**src/rtl/capture_sequencer_if.sv**
```systemverilog
// Signal bundle between the capture sequencer, the ADC sample source,
// the ping-pong sample RAM write port and the analysis-core frame handshake.
// The master modport is the sequencer's view; the slave modport is the
// view of the surrounding ADC/RAM/core environment.
interface capture_sequencer_if #(
    parameter int FRAME_LEN = 1024
) ();
    localparam int ADDR_W = $clog2(FRAME_LEN) + 1;

    logic [11:0]        adc_data;
    logic               adc_data_valid;
    logic               wr_en;
    logic [ADDR_W-1:0]  wr_addr;
    logic signed [11:0] wr_data;
    logic               frame_ready;
    logic               frame_bank;
    logic               core_done;

    modport master (
        input  adc_data,
        input  adc_data_valid,
        input  core_done,
        output wr_en,
        output wr_addr,
        output wr_data,
        output frame_ready,
        output frame_bank
    );

    modport slave (
        output adc_data,
        output adc_data_valid,
        output core_done,
        input  wr_en,
        input  wr_addr,
        input  wr_data,
        input  frame_ready,
        input  frame_bank
    );
endinterface

```
**src/rtl/capture_sequencer.sv**
```systemverilog
// Audio capture sequencer: decimates the 12-bit unsigned ADC stream by block
// averaging, converts each average to signed two's complement, writes frames
// of FRAME_LEN samples into a ping-pong sample RAM and hands each completed
// frame to the analysis core via a frame_ready/core_done handshake.
module capture_sequencer #(
    parameter int DECIM      = 4,
    parameter int FRAME_LEN  = 1024,
    parameter int NUM_FRAMES = 8
) (
    input  logic                clk,
    input  logic                reset,
    input  logic                start,
    capture_sequencer_if.master bus,
    output logic                busy,
    output logic                rec_done,
    output logic                overrun
);
    localparam int LOG2D  = $clog2(DECIM);
    localparam int ACC_W  = 12 + LOG2D;
    localparam int CNT_W  = (LOG2D > 0) ? LOG2D : 1;
    localparam int IDX_W  = $clog2(FRAME_LEN);
    localparam int ADDR_W = IDX_W + 1;

    localparam logic [CNT_W-1:0] CNT_LAST    = CNT_W'(DECIM - 1);
    localparam logic [IDX_W-1:0] IDX_LAST    = IDX_W'(FRAME_LEN - 1);
    localparam logic [7:0]       FRAMES_LAST = 8'(NUM_FRAMES - 1);

    localparam logic [1:0] ST_IDLE    = 2'd0;
    localparam logic [1:0] ST_CAPTURE = 2'd1;
    localparam logic [1:0] ST_DRAIN   = 2'd2;

    // Start synchronizer / edge detector
    logic start_meta;
    logic start_sync;
    logic start_prev;
    logic start_pulse;

    // Control state
    logic [1:0] state;
    logic       bank;
    logic [7:0] frame_cnt;
    logic       frame_ready_q;
    logic       frame_bank_q;

    // Datapath state
    logic [ACC_W-1:0]  acc;
    logic [CNT_W-1:0]  dec_cnt;
    logic [IDX_W-1:0]  index;
    logic              last_wr;
    logic              wr_en_q;
    logic [ADDR_W-1:0] wr_addr_q;
    logic [11:0]       wr_data_q;

    // Combinational helpers
    logic [ACC_W-1:0] acc_sum;
    logic [11:0]      avg;
    logic             start_accept;
    logic             frame_end;
    logic             ack;
    logic             can_publish;
    logic             last_frame;
    logic             keep_capturing;
    logic             cur_bank;
    logic             take_sample;
    logic             group_done;

    assign acc_sum      = acc + ACC_W'(bus.adc_data);
    assign avg          = 12'(acc_sum >> LOG2D);
    assign start_accept = (state == ST_IDLE) && start_pulse;

    // A frame completes in the cycle after the write of its last index.
    assign frame_end   = (state == ST_CAPTURE) && wr_en_q && last_wr;
    assign ack         = bus.core_done && frame_ready_q;
    assign can_publish = !frame_ready_q || ack;
    assign last_frame  = (frame_cnt == FRAMES_LAST);

    // A sample arriving in the frame-completion cycle already belongs to the
    // next bank, and is dropped if that completion ends the capture (overrun
    // or final frame). Only matters for DECIM=1, where every valid writes.
    assign keep_capturing = (state == ST_CAPTURE) &&
                            !(frame_end && (!can_publish || last_frame));
    assign cur_bank    = frame_end ? ~bank : bank;
    assign take_sample = keep_capturing && bus.adc_data_valid;
    assign group_done  = take_sample && (dec_cnt == CNT_LAST);

    assign bus.wr_en       = wr_en_q;
    assign bus.wr_addr     = wr_addr_q;
    assign bus.wr_data     = wr_data_q;
    assign bus.frame_ready = frame_ready_q;
    assign bus.frame_bank  = frame_bank_q;

    // Two-stage synchronizer on the push-button start, then a registered rising-edge pulse
    always_ff @(posedge clk or negedge reset) begin
        if (!reset) begin
            start_meta  <= 1'b0;
            start_sync  <= 1'b0;
            start_prev  <= 1'b0;
            start_pulse <= 1'b0;
        end else begin
            start_meta  <= start;
            start_sync  <= start_meta;
            start_prev  <= start_sync;
            start_pulse <= start_sync & ~start_prev;
        end
    end

    // Decimation accumulator and sample RAM write port
    always_ff @(posedge clk or negedge reset) begin
        if (!reset) begin
            acc       <= '0;
            dec_cnt   <= '0;
            index     <= '0;
            last_wr   <= 1'b0;
            wr_en_q   <= 1'b0;
            wr_addr_q <= '0;
            wr_data_q <= '0;
        end else begin
            wr_en_q <= 1'b0;
            if (start_accept) begin
                acc     <= '0;
                dec_cnt <= '0;
                index   <= '0;
                last_wr <= 1'b0;
            end else if (take_sample) begin
                if (group_done) begin
                    // Group complete: emit the average and restart the accumulator.
                    acc       <= '0;
                    dec_cnt   <= '0;
                    wr_en_q   <= 1'b1;
                    wr_addr_q <= {cur_bank, index};
                    wr_data_q <= avg - 12'h800;
                    last_wr   <= (index == IDX_LAST);
                    index     <= index + IDX_W'(1);
                end else begin
                    acc     <= acc_sum;
                    dec_cnt <= dec_cnt + CNT_W'(1);
                end
            end
        end
    end

    // Recording FSM, bank ping-pong and frame handshake with the analysis core
    always_ff @(posedge clk or negedge reset) begin
        if (!reset) begin
            state         <= ST_IDLE;
            bank          <= 1'b0;
            frame_cnt     <= '0;
            frame_ready_q <= 1'b0;
            frame_bank_q  <= 1'b0;
            busy          <= 1'b0;
            rec_done      <= 1'b0;
            overrun       <= 1'b0;
        end else begin
            rec_done <= 1'b0;

            // Release of the pending frame; a publish below in the same cycle overrides it.
            if (ack) begin
                frame_ready_q <= 1'b0;
            end

            case (state)
                ST_IDLE: begin
                    if (start_pulse) begin
                        state     <= ST_CAPTURE;
                        busy      <= 1'b1;
                        overrun   <= 1'b0;
                        bank      <= 1'b0;
                        frame_cnt <= '0;
                    end
                end

                ST_CAPTURE: begin
                    if (frame_end) begin
                        if (can_publish) begin
                            frame_ready_q <= 1'b1;
                            frame_bank_q  <= bank;
                            bank          <= ~bank;
                            frame_cnt     <= frame_cnt + 8'd1;
                            if (last_frame) begin
                                state <= ST_DRAIN;
                            end
                        end else begin
                            overrun <= 1'b1;
                            busy    <= 1'b0;
                            state   <= ST_IDLE;
                        end
                    end
                end

                ST_DRAIN: begin
                    if (ack) begin
                        rec_done <= 1'b1;
                        busy     <= 1'b0;
                        state    <= ST_IDLE;
                    end
                end

                default: begin
                    state <= ST_IDLE;
                    busy  <= 1'b0;
                end
            endcase
        end
    end
endmodule

```
**src/flat_wrapper.sv**
```systemverilog
// flat-port wrapper written by rule: the top's interface ports become plain ports
module capture_sequencer_flat 
#(
    parameter int DECIM      = 4,
    parameter int FRAME_LEN  = 1024,
    parameter int NUM_FRAMES = 8
)
  (clk, reset, start, busy, rec_done, overrun, bus_adc_data, bus_adc_data_valid, bus_core_done, bus_wr_en, bus_wr_addr, bus_wr_data, bus_frame_ready, bus_frame_bank);
  capture_sequencer_if #(.FRAME_LEN(FRAME_LEN)) bus_i ();
  input  logic clk;
  input  logic reset;
  input  logic start;
  output logic busy;
  output logic rec_done;
  output logic overrun;
  input wire logic [$bits(bus_i.adc_data)-1:0] bus_adc_data;
  input wire logic [$bits(bus_i.adc_data_valid)-1:0] bus_adc_data_valid;
  input wire logic [$bits(bus_i.core_done)-1:0] bus_core_done;
  output wire logic [$bits(bus_i.wr_en)-1:0] bus_wr_en;
  output wire logic [$bits(bus_i.wr_addr)-1:0] bus_wr_addr;
  output wire logic [$bits(bus_i.wr_data)-1:0] bus_wr_data;
  output wire logic [$bits(bus_i.frame_ready)-1:0] bus_frame_ready;
  output wire logic [$bits(bus_i.frame_bank)-1:0] bus_frame_bank;
  assign bus_i.adc_data = bus_adc_data;
  assign bus_i.adc_data_valid = bus_adc_data_valid;
  assign bus_i.core_done = bus_core_done;
  assign bus_wr_en = bus_i.wr_en;
  assign bus_wr_addr = bus_i.wr_addr;
  assign bus_wr_data = bus_i.wr_data;
  assign bus_frame_ready = bus_i.frame_ready;
  assign bus_frame_bank = bus_i.frame_bank;
  capture_sequencer #(.DECIM(DECIM), .FRAME_LEN(FRAME_LEN), .NUM_FRAMES(NUM_FRAMES)) u_core (.clk(clk), .reset(reset), .start(start), .bus(bus_i), .busy(busy), .rec_done(rec_done), .overrun(overrun));
endmodule
```
**config.mk**
```make
export PLATFORM = ihp-sg13g2
export DESIGN_NAME = capture_sequencer_flat
export DESIGN_NICKNAME = d
export VERILOG_FILES = /design/src/rtl/capture_sequencer_if.sv /design/src/rtl/capture_sequencer.sv /design/src/flat_wrapper.sv
export SDC_FILE = /design/constraint.sdc
export NUM_CORES = 1
export LEC_CHECK = 0
export BUFFER_PORTS_ARGS = -buffer_cell sg13g2_buf_2
export CORE_ASPECT_RATIO = 0.9
export CORE_MARGIN = 25
export CORE_UTILIZATION = 58
export DETAILED_ROUTE_END_ITERATION = 6
export HOLD_SLACK_MARGIN = 0.03
export PLACE_DENSITY = 0.92
export SYNTH_ARGS = -nofsm -noshare
export SYNTH_HDL_FRONTEND = slang
export SYNTH_SLANG_ARGS = --single-unit
```
**constraint.sdc**
```tcl
create_clock -name clk -period 1.8 [get_ports clk]
set_input_delay 0.18 -clock clk [delete_from_list [all_inputs] [get_ports clk]]
set_output_delay 0.18 -clock clk [all_outputs]
set_load 0.1 [all_outputs]
```
# Yosys cells after proc, flatten, opt, wreduce, memory -nomap -nowiden
# Index checks and enable logic that the tools add are counted.
[op_classes] add_sub_neg=5 eq_ne=11 mux=44 bitwise_logic=4 reduce_logical=24
[op_table] operator="$mux W14" count=3
[op_table] operator="$mux W10" count=3
[op_table] operator="$mux W8" count=3
[op_table] operator="$mux W1" count=22
[op_table] operator="$mux W2" count=8
[op_table] operator="$pmux W8 S2" count=1
[op_table] operator="$reduce_and A4 Y1" count=4
[op_table] operator="$add A14 B12 Y14" count=1
[op_table] operator="$sub A12 B12 Y12 const B" count=1
[op_table] operator="$add A10 B1 Y10 const B" count=1
[op_table] operator="$eq A10 B10 Y1 const B" count=1
[op_table] operator="$add A8 B1 Y8 const B" count=1
[op_table] operator="$eq A8 B3 Y1 const B" count=1
[op_table] operator="$logic_and A1 B1 Y1" count=8
[op_table] operator="$ne A2 B1 Y1 const B" count=4
[op_table] operator="$pmux W2 S3" count=1
[op_table] operator="$reduce_and A3 Y1" count=2
[op_table] operator="$reduce_bool A2 Y1" count=3
[op_table] operator="$eq A2 B2 Y1 const B" count=2
[op_table] operator="$pmux W1 S2" count=2
[op_table] operator="$logic_not A1 Y1" count=3
[op_table] operator="$ne A3 B3 Y1 const B" count=1
[op_table] operator="$not A1 Y1" count=3
[op_table] operator="$pmux W1 S3" count=1
[op_table] operator="other kinds (7)" count=8
[word_totals] regBits=71 word_cells=107

# Depth between registers and ports, before layout
# Gate-level depths: netlist of run 1.
[depth] ltp_word=12 depth_mapped=10

# Least setup slack after synthesis of run 1
# OpenSTA, ideal clock, no wires.
[synth_timing] path_kind="flip-flop to flip-flop" from="register u_core.frame_ready_q (netlist: u_core.bus.frame_ready)" to="register u_core.frame_cnt[2]" t_arrival_ps=1505 t_required_ps=1671 path_slack_ps=167 path_stages_with_launch=8 path_buffers=0 cell_sequence="dfrbpq_1 > nand2b_1 > nand4_1 > a21oi_1 > inv_1 > nor2_1 > nand3_1 > o21ai_1"
[synth_via] elab_chain_cells=4 word_cells_on_any_way=5 cone_classes="eq/ne (1); reduce/logical (4)"
[synth_lines] item="start: declaration" line="capture_sequencer.sv:42" text="logic frame_ready_q;"
[synth_lines] item="start signal: assignment" line="capture_sequencer.sv:148" text="frame_ready_q <= 1'b0;"
[synth_lines] item="start signal: assignment" line="capture_sequencer.sv:158" text="frame_ready_q <= 1'b0;"
[synth_lines] item="start signal: assignment" line="capture_sequencer.sv:175" text="frame_ready_q <= 1'b1;"
[synth_lines] item="$logic_not A1 Y1 or $logic_and A1 B1 Y1 (tied branches)" line="capture_sequencer.sv:74, capture_sequencer.sv:73"
[synth_lines] item="$logic_or A1 B1 Y1 (*)" line="capture_sequencer.sv:74" text="assign can_publish = !frame_ready_q || ack;"
[synth_lines] item="$ne A2 B1 Y1 (no line) (*)"
[synth_lines] item="$reduce_and A4 Y1 (no line) (*)"
[synth_lines] item="end signal: assignment" line="capture_sequencer.sv:178" text="frame_cnt <= frame_cnt + 8'd1;"
[synth_lines] item="end: declaration" line="capture_sequencer.sv:41" text="logic [7:0] frame_cnt;"
# Mark *: on every way between the ends. The rest lies on a longest branch, timed or not.
# A chain may end at the register's enable or synchronous reset.

# Final worst setup path of run 1
[layout_timing] from="register u_core.frame_cnt[0]" to="register u_core.acc[5]"
[layout_via] elab_chain_cells=10 word_cells_on_any_way=11 cone_classes="eq/ne (1); mux (3); reduce/logical (7)"
[layout_lines] item="$eq A8 B3 Y1 (*)" line="capture_sequencer.sv:75" text="assign last_frame = (frame_cnt == FRAMES_LAST);"
[layout_lines] item="$logic_or A1 B1 Y1 (*)" line="capture_sequencer.sv:81" text="!(frame_end && (!can_publish || last_frame));"
[layout_lines] item="$logic_and A1 B1 Y1 (*)" line="capture_sequencer.sv:81"
[layout_lines] item="$logic_not A1 Y1 (*)" line="capture_sequencer.sv:81"
[layout_lines] item="$logic_and A1 B1 Y1 (*)" line="capture_sequencer.sv:80" text="assign keep_capturing = (state == ST_CAPTURE) &&"
[layout_lines] item="$logic_and A1 B1 Y1 (*)" line="capture_sequencer.sv:83" text="assign take_sample = keep_capturing && bus.adc_data_valid;"
[layout_lines] item="$logic_and A1 B1 Y1" line="capture_sequencer.sv:84" text="assign group_done = take_sample && (dec_cnt == CNT_LAST);"
[layout_lines] item="$mux W14" line="capture_sequencer.sv:125" text="if (group_done) begin"
[layout_lines] item="$mux W14" line="capture_sequencer.sv:124" text="end else if (take_sample) begin"
[layout_lines] item="$mux W14" line="capture_sequencer.sv:119" text="if (start_accept) begin"
[layout_lines] item="end signal: assignment" line="capture_sequencer.sv:135" text="acc <= acc_sum;"
[layout_lines] item="end: declaration" line="capture_sequencer.sv:46" text="logic [ACC_W-1:0] acc;"
# Mark *: on every way between the ends. The rest lies on a longest branch, timed or not. The select of a mux whose other input is x is not followed.

==> results of run 1 <==
[sequential cells by signal (all words and copies together), names as in the netlist, 2 cells and up]
name                cells
u_core.bus.wr_data     12
u_core.dec_cnt          2
u_core.state            2
u_core.bus.wr_addr     11
u_core.frame_cnt        8
u_core.acc             14
u_core.index           10
[placed cells by master (no fill, tap or decap)]
master,n
mux2_1,12
nand2_1,54
inv_1,17
a221oi_1,7
buf_8,16
buf_4,2
or3_1,2
nor3_2,1
or2_2,1
xor2_1,20
xnor2_1,12
nand3b_1,3
dlygate4sd3_1,2
nand4_1,5
o21ai_1,54
a21oi_1,10
nor4_1,4
and2_1,12
and4_1,1
buf_1,33
nor2b_1,9
nor2_1,41
a21o_1,18
or2_1,4
nand2b_1,12
nand3_1,12
and3_2,2
nor3_1,12
a22oi_1,5
dfrbpq_1,71
buf_2,49
[worst max-delay path, delay by kind of cell, from the launching register on]
kind            cells  cell delay, ns
simple gates        5            0.75
compound gates      3            0.35
flops               1            0.24
buf+inv             1            0.21
[final cells by class]
| type | count | area, um^2 |
|---|---|---|
| inverters | 8 | 43.55 |
| fillers | 506 | 3320 |
| clock buffers | 17 | 391.9 |
| flip-flops and latches | 71 | 3478 |
| repair buffers | 85 | 731.2 |
| clock inverters | 9 | 48.99 |
| multi-input cells | 313 | 3119 |
[layer usage]
metal / up-vias / track usage
Metal1: 1642 / -
Metal2: 1404 / 0.1805
Metal3: 109 / 0.1013
Metal4: 4 / 0.004280
Metal5: - / 0
[power by group through the flow]
stage	sequential (W)	clock, W	combinational [W]
after global routing	0.00290	0.00122	0.00190
after global placement	0.00285	0	0.00170
after floorplan	0.00339	0	0.000833
final	0.00286	0.00112	0.00176
after detailed placement	0.00288	0	0.00174
after CTS	0.00286	0.00114	0.00175
[worst max-delay path by stage]
stage	depth (start not counted)	endpoint	slack (ns)
final	9	u_core.acc[5]	0.12
after global placement	10	u_core.acc[13]	0.08
after CTS	9	u_core.acc[13]	0.002
after global routing	11	u_core.acc[9]	-0.0007
after detailed placement	10	u_core.acc[13]	-0.03
after floorplan	7	u_core.frame_cnt[2]	0.17
[logic make-up after synthesis]
logic type	Yosys count
simple gates	175
compound gates	94
flops	71
xor+xnor	32
buf+inv	23
mux	12
[per-stage QoR]
stage                       util  power, W  hold slack (ns)  area [um^2]
after floorplan                -  0.004225           0.1836         6757
after global placement    0.6576  0.004548           0.1893         7321
after detailed placement  0.6576  0.004616           0.1893         7321
after CTS                 0.7001  0.005751          0.06040         7795
after global routing      0.7018  0.006023          0.05266         7813
final                     0.7018  0.005738          0.07692         7813
[repair_timing]
| item | in CTS | in global routing |
|---|---|---|
| hold buffers | 2 | 0 |
| setup buffers | 0 | 1 |
| endpoints found under the hold margin | 2 | 0 |
| gates resized for setup | 0 | 2 |
| endpoints found under the setup margin | 0 | 14 |
==> metrics.md, run 1 <==
| Metric | Value |
|---|---|
| Grt ovf | `0` |
| DRC errors left | `0` |
| Flop pwr share | `0.498` |
| Root Driver | `buf_4` |
| Area of the die | `24960 um^2` |
| Max-fanout violation count | `1` |
| Leak Pwr | `259.8 nW` |
| Syn Inst Count | `407` |
| Vias per cell | `~6.3` |
| Maximum VDD drop | `about 7 mV` |
| Worst endpoint data arrival time | `between 1.5 and 2 ns` |
| Post-Syn Nets | `424` |
| Yosys top cell area share | `0.5148` |
| DP HPWL | `approximately 9300 um` |
| TritonCTS clock tree | `done` |
| HP Class | `input pin to async pin` |
| Vias in the first global route | `between 3000 and 4000` |
| Synth cell count leaders | `71 x dfrbpq_1, 54 x nand2_1, 54 x o21ai_1` |
| Simple-Gate Fraction of Synth Area | `0.2164` |
| Metal2 wire length | `6456 um` |
| Die width | `between 150 and 200 um` |
| Clock sinks | `71` |
| Mean Syn Cell Area | `about 17 um^2` |
| Top layer in use | `Metal5` |
| Yosys warning total | `1` |
| Io pins | `46` |
| Count of pins over their slew limit | `0` |
| Pre-CTS WS | `-0.03142 ns` |
| Most used cell, CP | `a21o_1` |
| Cell variety after synth | `26` |
| Worst Setup SP | `u_core.frame_cnt[0]` |
| Max stage delay on crit path | `0.24 ns` |
| I/O Buffers | `45` |
| Final setup fails | `0` |
| Reg2reg setup slack | `0.12 ns` |
| Metal4 Routed Length | `between 600 and 700 um` |
| Switching power | `0.001852 W` |
| Fin cells | `just over 500` |
| FF-to-FF path depth | `9` |
| Compound-Gate Fraction of Synth Area | `0.1428` |
| Cell row count | `26` |
| CP Max Fanout | `6` |
| First-pass GRT wire length | `19850 um` |
| Top_reg_cell synth | `dfrbpq_1` |
| Crit-path slowest cell | `dfrbpq_1` |
| H-Tree Depth | `4` |
| WL per Instance | `around 24 um` |
| R2r endpoint | `u_core.acc[5]` |
| Nets | `513` |
| Total track usage | `0.06939` |
| Status | `finished, violations left` |
| Final TNS setup | `0 ns` |
| Total CTS buffers | `17` |
| Core Region | `11130 um^2` |
| Sw Share | `0.3227` |
| N_diodes | `0` |
| Post-synth design cell area | `6757 um^2` |
| Initial Util | `0.6069` |
| Least-Margin Pin Slew | `0.2568 ns` |
| WL final | `12220 um` |
| Placed cells | `474` |
| First-pass detailed-route iteration total | `4` |
| Combinational power share | `0.307` |
| Metal3 wire length | `5049 um` |
| P&R area growth vs syn | `15.63%` |
| Final hold viol count | `0` |
| Final period util | `0.9350` |
| Seq/Total Area, Yosys | `0.5148` |
| Slew HR | `0.8976` |
| Placer Congestion | `0.4903` |
| Initial antenna violation count | `0` |
| Ranking of synthesized cells by area | `dfrbpq_1 51%, o21ai_1 7.3%, nand2_1 5.8%, nor2_1 4.4%, xor2_1 4.3%` |
| Antenna-violating nets left | `0` |
| Top-count cell post-synth | `dfrbpq_1` |
| Seq cells post-synth | `a little over 70` |
| Clock Latency Late Sink | `about 0.33 ns` |
| Die H | `~150 um` |
| Required time worst endpoint | `2.01 ns` |
| Largest net degree at the start of global routing | `17` |
| Worst path cell trace | `and3_2 -> nand3b_1 -> a21o_1 -> and2_1 -> and2_1 -> nor2_1 -> buf_1 -> a21o_1 -> a21o_1` |
| Failing checks | `fanout limit` |
| Clock transition at path regs | `0.03 ns` |
| Max capacitance violation total | `0` |
| Post-route minimum period | `1.683 ns` |
| Share of cells above drive strength 1 | `0.1412` |
| Max clock buf depth | `2` |
| XOR/XNOR Fraction of Synth Area | `0.06875` |
| Final Skew | `around 0.0048 ns` |
| WS Path Type | `register to register` |
| Critical Path Sink Type | `register` |
| Initial DRC count | `292` |
| Clk pwr share | `0.195` |
| Vias | `around 3200` |
| Final Worst Setup Slack | `0.1170 ns` |
| Setup crit start kind | `register` |
| Pwr dens | `between 700 and 800 nW/um^2` |
| Worst R2R Start | `u_core.frame_cnt[0]` |
| Area leader, netlist | `dfrbpq_1` |
| Max Clock Freq | `just under 600 MHz` |
| TAP cells | `0` |
| Int Pwr | `0.003886 W` |
| Largest family of logic cells by synthesized area | `simple AND/OR/NAND/NOR gates` |
| Portion of netlist area occupied by mux cells | `0.03222` |
(Power assumes the default switching activity.)
==> inputs of run 2 (changes only) <==
--- a/config.mk
+++ b/config.mk
@@ -12,6 +12,7 @@
 export DETAILED_ROUTE_END_ITERATION = 6
 export HOLD_SLACK_MARGIN = 0.03
 export PLACE_DENSITY = 0.92
+export RECOVER_POWER = 100
 export SYNTH_ARGS = -nofsm -noshare
 export SYNTH_HDL_FRONTEND = slang
 export SYNTH_SLANG_ARGS = --single-unit
==> metrics.md, run 2 (synthesis gave the netlist of run 1 again) <==
| Metric | Value |
|---|---|
| DRC errors left | `0 (unchanged)` |
| Crit path max-delay family | `simple AND/OR/NAND/NOR gates` |
| N_diodes | `0 (unchanged)` |
| Total track usage | `0.06939 (unchanged)` |
| Worst hold slack | `0.08174 ns (+0.004822 ns)` |
| First-pass GRT wire length | `19850 um (unchanged)` |
| Pre-CTS WS | `-0.03142 ns (unchanged)` |
| Number of flip-flops in the largest register | `14 (unchanged)` |
| Least-Margin Pin Slew | `0.4341 ns (+0.1773 ns)` |
| Failing checks | `fanout limit` |
| WP buf/inv | `1 (unchanged)` |
| CP Max Fanout | `6 (unchanged)` |
| Final setup fails | `0 (unchanged)` |
| Slew HR | `0.8269 (-0.07072)` |
| Critical Path Sink Type | `register` |
| P&R area growth vs syn | `14.74%` |
| Count of pins over their slew limit | `0 (unchanged)` |
| TritonCTS clock tree | `done` |
| Post-route minimum period | `1.683 ns (+0.0001700 ns)` |
| Int Pwr | `0.003846 W (-1.0%)` |
| TAP cells | `0 (unchanged)` |
| Die H | `152.4 um (unchanged)` |
| Nets | `513 (unchanged)` |
| Share of cells above drive strength 1 | `0.07157 (-0.06958)` |
| Total Power | `0.005695 W (-0.76%)` |
| WL per Instance | `24.18 um (-0.49%)` |
| Combinational power share | `0.302 (-0.005)` |
| Vias | `3158 (-0.032%)` |
| FF/Latch Area | `3478 um^2 (unchanged)` |
| Sw Share | `0.3245 (+0.001838)` |
| WL final | `12160 um (-0.49%)` |
| Dpl cell area | `7321 um^2 (unchanged)` |
| Antenna-violating nets left | `0 (unchanged)` |
| Flop pwr share | `0.501 (+0.003)` |
| Clock sinks | `71 (unchanged)` |
| Final hold viol count | `0 (unchanged)` |
| Required time worst endpoint | `2.02 ns (about the same)` |
| Fillers | `523 (+3.4%)` |
| Vias per cell | `6.278 (about the same)` |
| Area of the die | `24960 um^2 (unchanged)` |
| Maximum VDD drop | `9.076 mV (+33%)` |
| Clk pwr share | `0.197 (+0.002)` |
| Max-fanout violation count | `1 (unchanged)` |
| Initial antenna violation count | `0 (unchanged)` |
| Switching power | `0.001848 W (-0.19%)` |
| Clock transition at path regs | `0.03 ns (about the same)` |
| Initial Util | `0.6069 (unchanged)` |
| Status | `finished, violations left` |
| Most common cell after layout, fill and taps aside | `dfrbpq_1` |
| Total CTS buffers | `17 (unchanged)` |
| Core Region | `11130 um^2 (unchanged)` |
| DP HPWL | `9300 um (unchanged)` |
| Area of the multi-input gates | `3119 um^2 (unchanged)` |
| Max stage delay on crit path | `0.24 ns (about the same)` |
| Max Clock Freq | `594.1 MHz (about the same)` |
| Leak Pwr | `258.7 nW (-0.44%)` |
| Grt ovf | `0 (unchanged)` |
| Final period util | `0.9351 (about the same)` |
| Most used cell, CP | `a21o_1` |
| H-Tree Depth | `4 (unchanged)` |
| Die width | `163.8 um (unchanged)` |
| Pwr dens | `734.5 nW/um^2 (about the same)` |
| Final Worst Setup Slack | `0.1168 ns (-0.0001700 ns)` |
| Cell row count | `26 (unchanged)` |
| Root Driver | `buf_4` |
| HP Class | `input pin to register` |
| I/O Buffers | `45 (unchanged)` |
| Worst endpoint data arrival time | `1.90 ns (about the same)` |
| Initial DRC count | `260 (-11%)` |
| Clock Latency Late Sink | `0.33 ns (about the same)` |
| Post-layout instance area | `7753 um^2 (-0.77%)` |
| Max capacitance violation total | `0 (unchanged)` |
| Fin util | `0.6964 (-0.005378)` |
| Io pins | `46 (unchanged)` |
| Commonest non-fill, non-tap cells in the layout | `71 x dfrbpq_1, 66 x buf_1, 54 x nand2_1, 54 x o21ai_1, 41 x nor2_1` |
| Largest Register | `u_core.acc` |
| Setup crit start kind | `register` |
| Placer Congestion | `0.4903 (unchanged)` |
| Crit-path slowest cell | `dfrbpq_1` |
| First-pass detailed-route iteration total | `4 (unchanged)` |
| Largest net degree at the start of global routing | `17 (unchanged)` |
| Vias in the first global route | `3207 (unchanged)` |
| WS Path Type | `register to register` |
| Worst path cell trace | `and3_1 -> nand3b_1 -> a21o_1 -> and2_1 -> and2_1 -> nor2_1 -> buf_1 -> a21o_1 -> a21o_1` |
| Final Skew | `0.003524 ns (-0.001266 ns)` |
| Max clock buf depth | `2 (unchanged)` |
[run 2: changes by cell type in the layout (fill, tap and decap cells not counted)]
| cell | before | now |
|---|---|---|
| buf_1 | 33 | 66 |
| and3_2 | 2 | 0 |
| buf_2 | 49 | 16 |
| and3_1 | 0 | 2 |
[run 2: cell type report]
| class | count | area share |
|---|---|---|
| multi-input combinational | 313 | 0.4023 |
| timing repair buffer | 85 | 0.08659 |
| sequential | 71 | 0.4486 |
| clock buffer | 17 | 0.05055 |
| inverter | 8 | 0.005617 |
| clock inverter | 9 | 0.006319 |
[run 2: per-layer routing]
layer | up-vias | share of wire | wire [um] | track usage
Metal5 | - | 0.0037 | 45 | 0
Metal4 | 4 | 0.062 | 749 | 0.004280
Metal3 | 122 | 0.41 | 4949 | 0.1013
Metal2 | 1388 | 0.53 | 6418 | 0.1805
Metal1 | 1644 | - | - | -
[run 2: power groups by stage]
| stage | Clock, W | Combinational (W) | Sequential (W) |
|---|---|---|---|
| detailed placement | 0 | 0.00174 | 0.00288 |
| CTS | 0.00114 | 0.00175 | 0.00286 |
| global placement | 0 | 0.00170 | 0.00285 |
| global route | 0.00122 | 0.00186 | 0.00289 |
| finish | 0.00112 | 0.00172 | 0.00285 |
| floorplan | 0 | 0.000833 | 0.00339 |
[run 2: path summary, 6_finish.rpt]
| check | slack, ns | endpoint | start | cells past startpoint |
|---|---|---|---|---|
| setup / recovery | 0.12 | u_core.acc[5] | u_core.frame_cnt[0] | 9 |
| hold / removal | 0.08 | u_core.dec_cnt[0] | bus_adc_data_valid | 3 |
| setup reg to reg | 0.12 | u_core.acc[5] | u_core.frame_cnt[0] | 9 |
| hold reg to reg | 0.20 | u_core.start_sync | u_core.start_meta | 0 |
| max in group asynchronous | 1.02 | u_core.bus.wr_addr[6] | reset | 4 |
| min in group asynchronous | 0.15 | u_core.start_prev | reset | 1 |
[run 2: what timing repair did]
item,4_1_cts,5_1_grt
gates resized for setup,0,2
setup buffers,0,1
hold buffers,2,0
endpoints found under the hold margin,2,0
endpoints found under the setup margin,0,14
[run 2: per-stage QoR]
| stage | std cells | TNS, ns |
|---|---|---|
| finish | 503 | 0 |
| global route | 503 | -0.0006584 |
| CTS | 502 | 0 |
| detailed placement | 474 | -0.05929 |
| global placement | 474 | 0 |
| floorplan | 407 | 0 |
[run 2: worst min-delay path, cell delays in order]
cell and delay (ns):
buf_2 0.07, nand2_1 0.07, o21ai_1 0.06
==> inputs of run 3 (changes only) <==
--- a/config.mk
+++ b/config.mk
@@ -6,9 +6,11 @@
 export NUM_CORES = 1
 export LEC_CHECK = 0
 export BUFFER_PORTS_ARGS = -buffer_cell sg13g2_buf_2
+export CELL_PAD_IN_SITES_DETAIL_PLACEMENT = 0
+export CELL_PAD_IN_SITES_GLOBAL_PLACEMENT = 2
 export CORE_ASPECT_RATIO = 0.9
 export CORE_MARGIN = 25
-export CORE_UTILIZATION = 58
+export CORE_UTILIZATION = 39
 export DETAILED_ROUTE_END_ITERATION = 6
 export HOLD_SLACK_MARGIN = 0.03
 export PLACE_DENSITY = 0.92
==> metrics.md, run 3 (synthesis gave the netlist of run 1 again) <==
| Metric | Value |
|---|---|
| Status | `finished, violations left` |
| Failing checks | `fanout limit` |
| Vias in the first global route | `3188 (-0.59%)` |
| Placed cells | `475 (+0.21%)` |
| DRC errors left | `0 (unchanged)` |
| WL final | `11840 um (-2.7%)` |
| Clock Latency Late Sink | `0.33 ns (about the same)` |
| Area of the multi-input gates | `3112 um^2 (-0.23%)` |
| TritonCTS clock tree | `done` |
| Worst endpoint data arrival time | `1.88 ns (-0.02 ns)` |
| Fin cells | `507 (+0.80%)` |
| Slew HR | `0.8256 (-0.001282)` |
| Max Clock Freq | `601.4 MHz (+1.2%)` |
| Placer Congestion | `0.4971 (+1.4%)` |
| Dpl cell area | `7317 um^2 (about the same)` |
| Number of flip-flops in the largest register | `14 (unchanged)` |
| Clock sinks | `71 (unchanged)` |
| Post-layout instance area | `7762 um^2 (+0.12%)` |
| Largest Register | `u_core.acc` |
| Setup crit start kind | `register` |
| Final hold viol count | `0 (unchanged)` |
| H-Tree Depth | `4 (unchanged)` |
| Required time worst endpoint | `2.01 ns (about the same)` |
| Io pins | `46 (unchanged)` |
| First-pass detailed-route iteration total | `4 (unchanged)` |
| Fillers | `1022 (+95%)` |
| FF/Latch Area | `3482 um^2 (+0.10%)` |
| Final Skew | `0.006455 ns (+0.002931 ns)` |
| Max capacitance violation total | `0 (unchanged)` |
| Final Worst Setup Slack | `0.1371 ns (+0.02035 ns)` |
| Clock transition at path regs | `0.03 ns (about the same)` |
| DP HPWL | `9319 um (+0.20%)` |
| TAP cells | `0 (unchanged)` |
| Antenna-violating nets left | `0 (unchanged)` |
| Pwr dens | `735.8 nW/um^2 (+0.17%)` |
| Vias | `3090 (-2.2%)` |
| Share of cells above drive strength 1 | `0.07298 (+0.001408)` |
| Metal4 Routed Length | `168 um (-78%)` |
| Max stage delay on crit path | `0.20 ns (-0.04 ns)` |
| CP Max Fanout | `4 (-2)` |
| Top layer in use | `Metal4` |
| Total track usage | `0.05035 (-0.01904)` |
| Die H | `174.9 um (+15%)` |
| Cell row count | `32 (+23%)` |
| Commonest non-fill, non-tap cells in the layout | `72 x buf_1, 69 x dfrbpq_1, 54 x nand2_1, 54 x o21ai_1, 41 x nor2_1` |
| WL per Instance | `23.35 um (-3.4%)` |
| Initial DRC count | `192 (-26%)` |
| Max clock buf depth | `2 (unchanged)` |
| Die width | `188.7 um (+15%)` |
| Core Region | `16720 um^2 (+50%)` |
| Worst path cell trace | `a22oi_1 -> or3_1 -> nand3b_1 -> a221oi_1 -> buf_2 -> buf_1 -> nor3_1 -> nor3_1 -> xor2_1 -> a21o_1 -> a21o_1` |
| Final setup fails | `0 (unchanged)` |
| Initial Util | `0.4041 (-0.2028)` |
| Least-Margin Pin Slew | `0.4373 ns (+0.003214 ns)` |
| Most common cell after layout, fill and taps aside | `buf_1` |
| Final period util | `0.9238 (-0.01131)` |
| Nets | `517 (+0.78%)` |
| Count of pins over their slew limit | `0 (unchanged)` |
| Leak Pwr | `592.6 nW (+130%)` |
| HP Class | `input pin to register` |
| Root Driver | `buf_4` |
| Area of the die | `33010 um^2 (+32%)` |
| Maximum VDD drop | `9.246 mV (+1.9%)` |
| Post-route minimum period | `1.663 ns (-0.02035 ns)` |
| P&R area growth vs syn | `14.88%` |
| Grt ovf | `0 (unchanged)` |
| Initial antenna violation count | `0 (unchanged)` |
| Metal3 wire length | `5397 um (+9.1%)` |
| Worst hold slack | `0.04246 ns (-0.03928 ns)` |
| I/O Buffers | `45 (unchanged)` |
| Total CTS buffers | `17 (unchanged)` |
| Vias per cell | `6.095 (-2.9%)` |
| Largest net degree at the start of global routing | `17 (unchanged)` |
| Metal2 wire length | `6271 um (-2.3%)` |
| Pre-CTS WS | `0.09924 ns (+0.1307 ns)` |
| Crit-path slowest cell | `dfrbpq_2` |
| Critical Path Sink Type | `register` |
| Max-fanout violation count | `1 (unchanged)` |
| First-pass GRT wire length | `19520 um (-1.7%)` |
| WS Path Type | `register to register` |
| N_diodes | `0 (unchanged)` |
run 3: timing repair:
item                                    in CTS  in global routing
gates resized for setup                      0                  4
setup buffers                                0                  5
endpoints found under the setup margin       0                  3
hold endpoints to repair                     1                  0
hold buffers                                 1                  0
run 3: cell type report:
class | instances | share of cell area
inverters | 8 | 0.005610
clock inverters | 9 | 0.006311
clock buffers | 17 | 0.05049
multi-input cells | 313 | 0.4009
flip-flops and latches | 71 | 0.4486
repair buffers | 89 | 0.08813
run 3: metal layers:
layer | vias to the layer above | global-route usage
Metal1 | 1646 | -
Metal2 | 1397 | 0.1223
Metal3 | 47 | 0.08327
Metal4 | 0 | 0
Metal5 | - | 0
run 3: worst paths after layout:
path                       slack (ns)                endpoint  cells after the start              start
setup / recovery                 0.14           u_core.acc[9]                     11      u_core.acc[0]
hold / removal                   0.04         u_core.rec_done                      3      bus_core_done
setup reg to reg                 0.14           u_core.acc[9]                     11      u_core.acc[0]
hold reg to reg                  0.20       u_core.start_sync                      0  u_core.start_meta
max in group asynchronous        1.14  u_core.bus.wr_data[10]                      3              reset
min in group asynchronous        0.12     u_core.frame_cnt[2]                      1              reset
run 3: critical path: cells and delay by family, from the launching register on:
| kind | cells | cell delay [ns] |
|---|---|---|
| flops | 1 | 0.20 |
| compound gates | 4 | 0.54 |
| simple gates | 4 | 0.41 |
| buf+inv | 2 | 0.22 |
| xor+xnor | 1 | 0.19 |
run 3: through the flow:
| stage | setup TNS [ns] | utilization | power (W) |
|---|---|---|---|
| after floorplan | 0 | - | 0.004225 |
| after global placement | 0 | 0.4376 | 0.004613 |
| after detailed placement | 0 | 0.4376 | 0.004653 |
| after CTS | 0 | 0.4650 | 0.005768 |
| after global routing | -0.009614 | 0.4642 | 0.006019 |
| final | 0 | 0.4642 | 0.005711 |
run 3: power breakdown:
group	switching [W]	internal (W)	total, W
combinational	0.00121	0.000535	0.00174
sequential	0.000223	0.00264	0.00286
clock	0.000426	0.000684	0.00111
total	0.00186	0.00386	0.00571
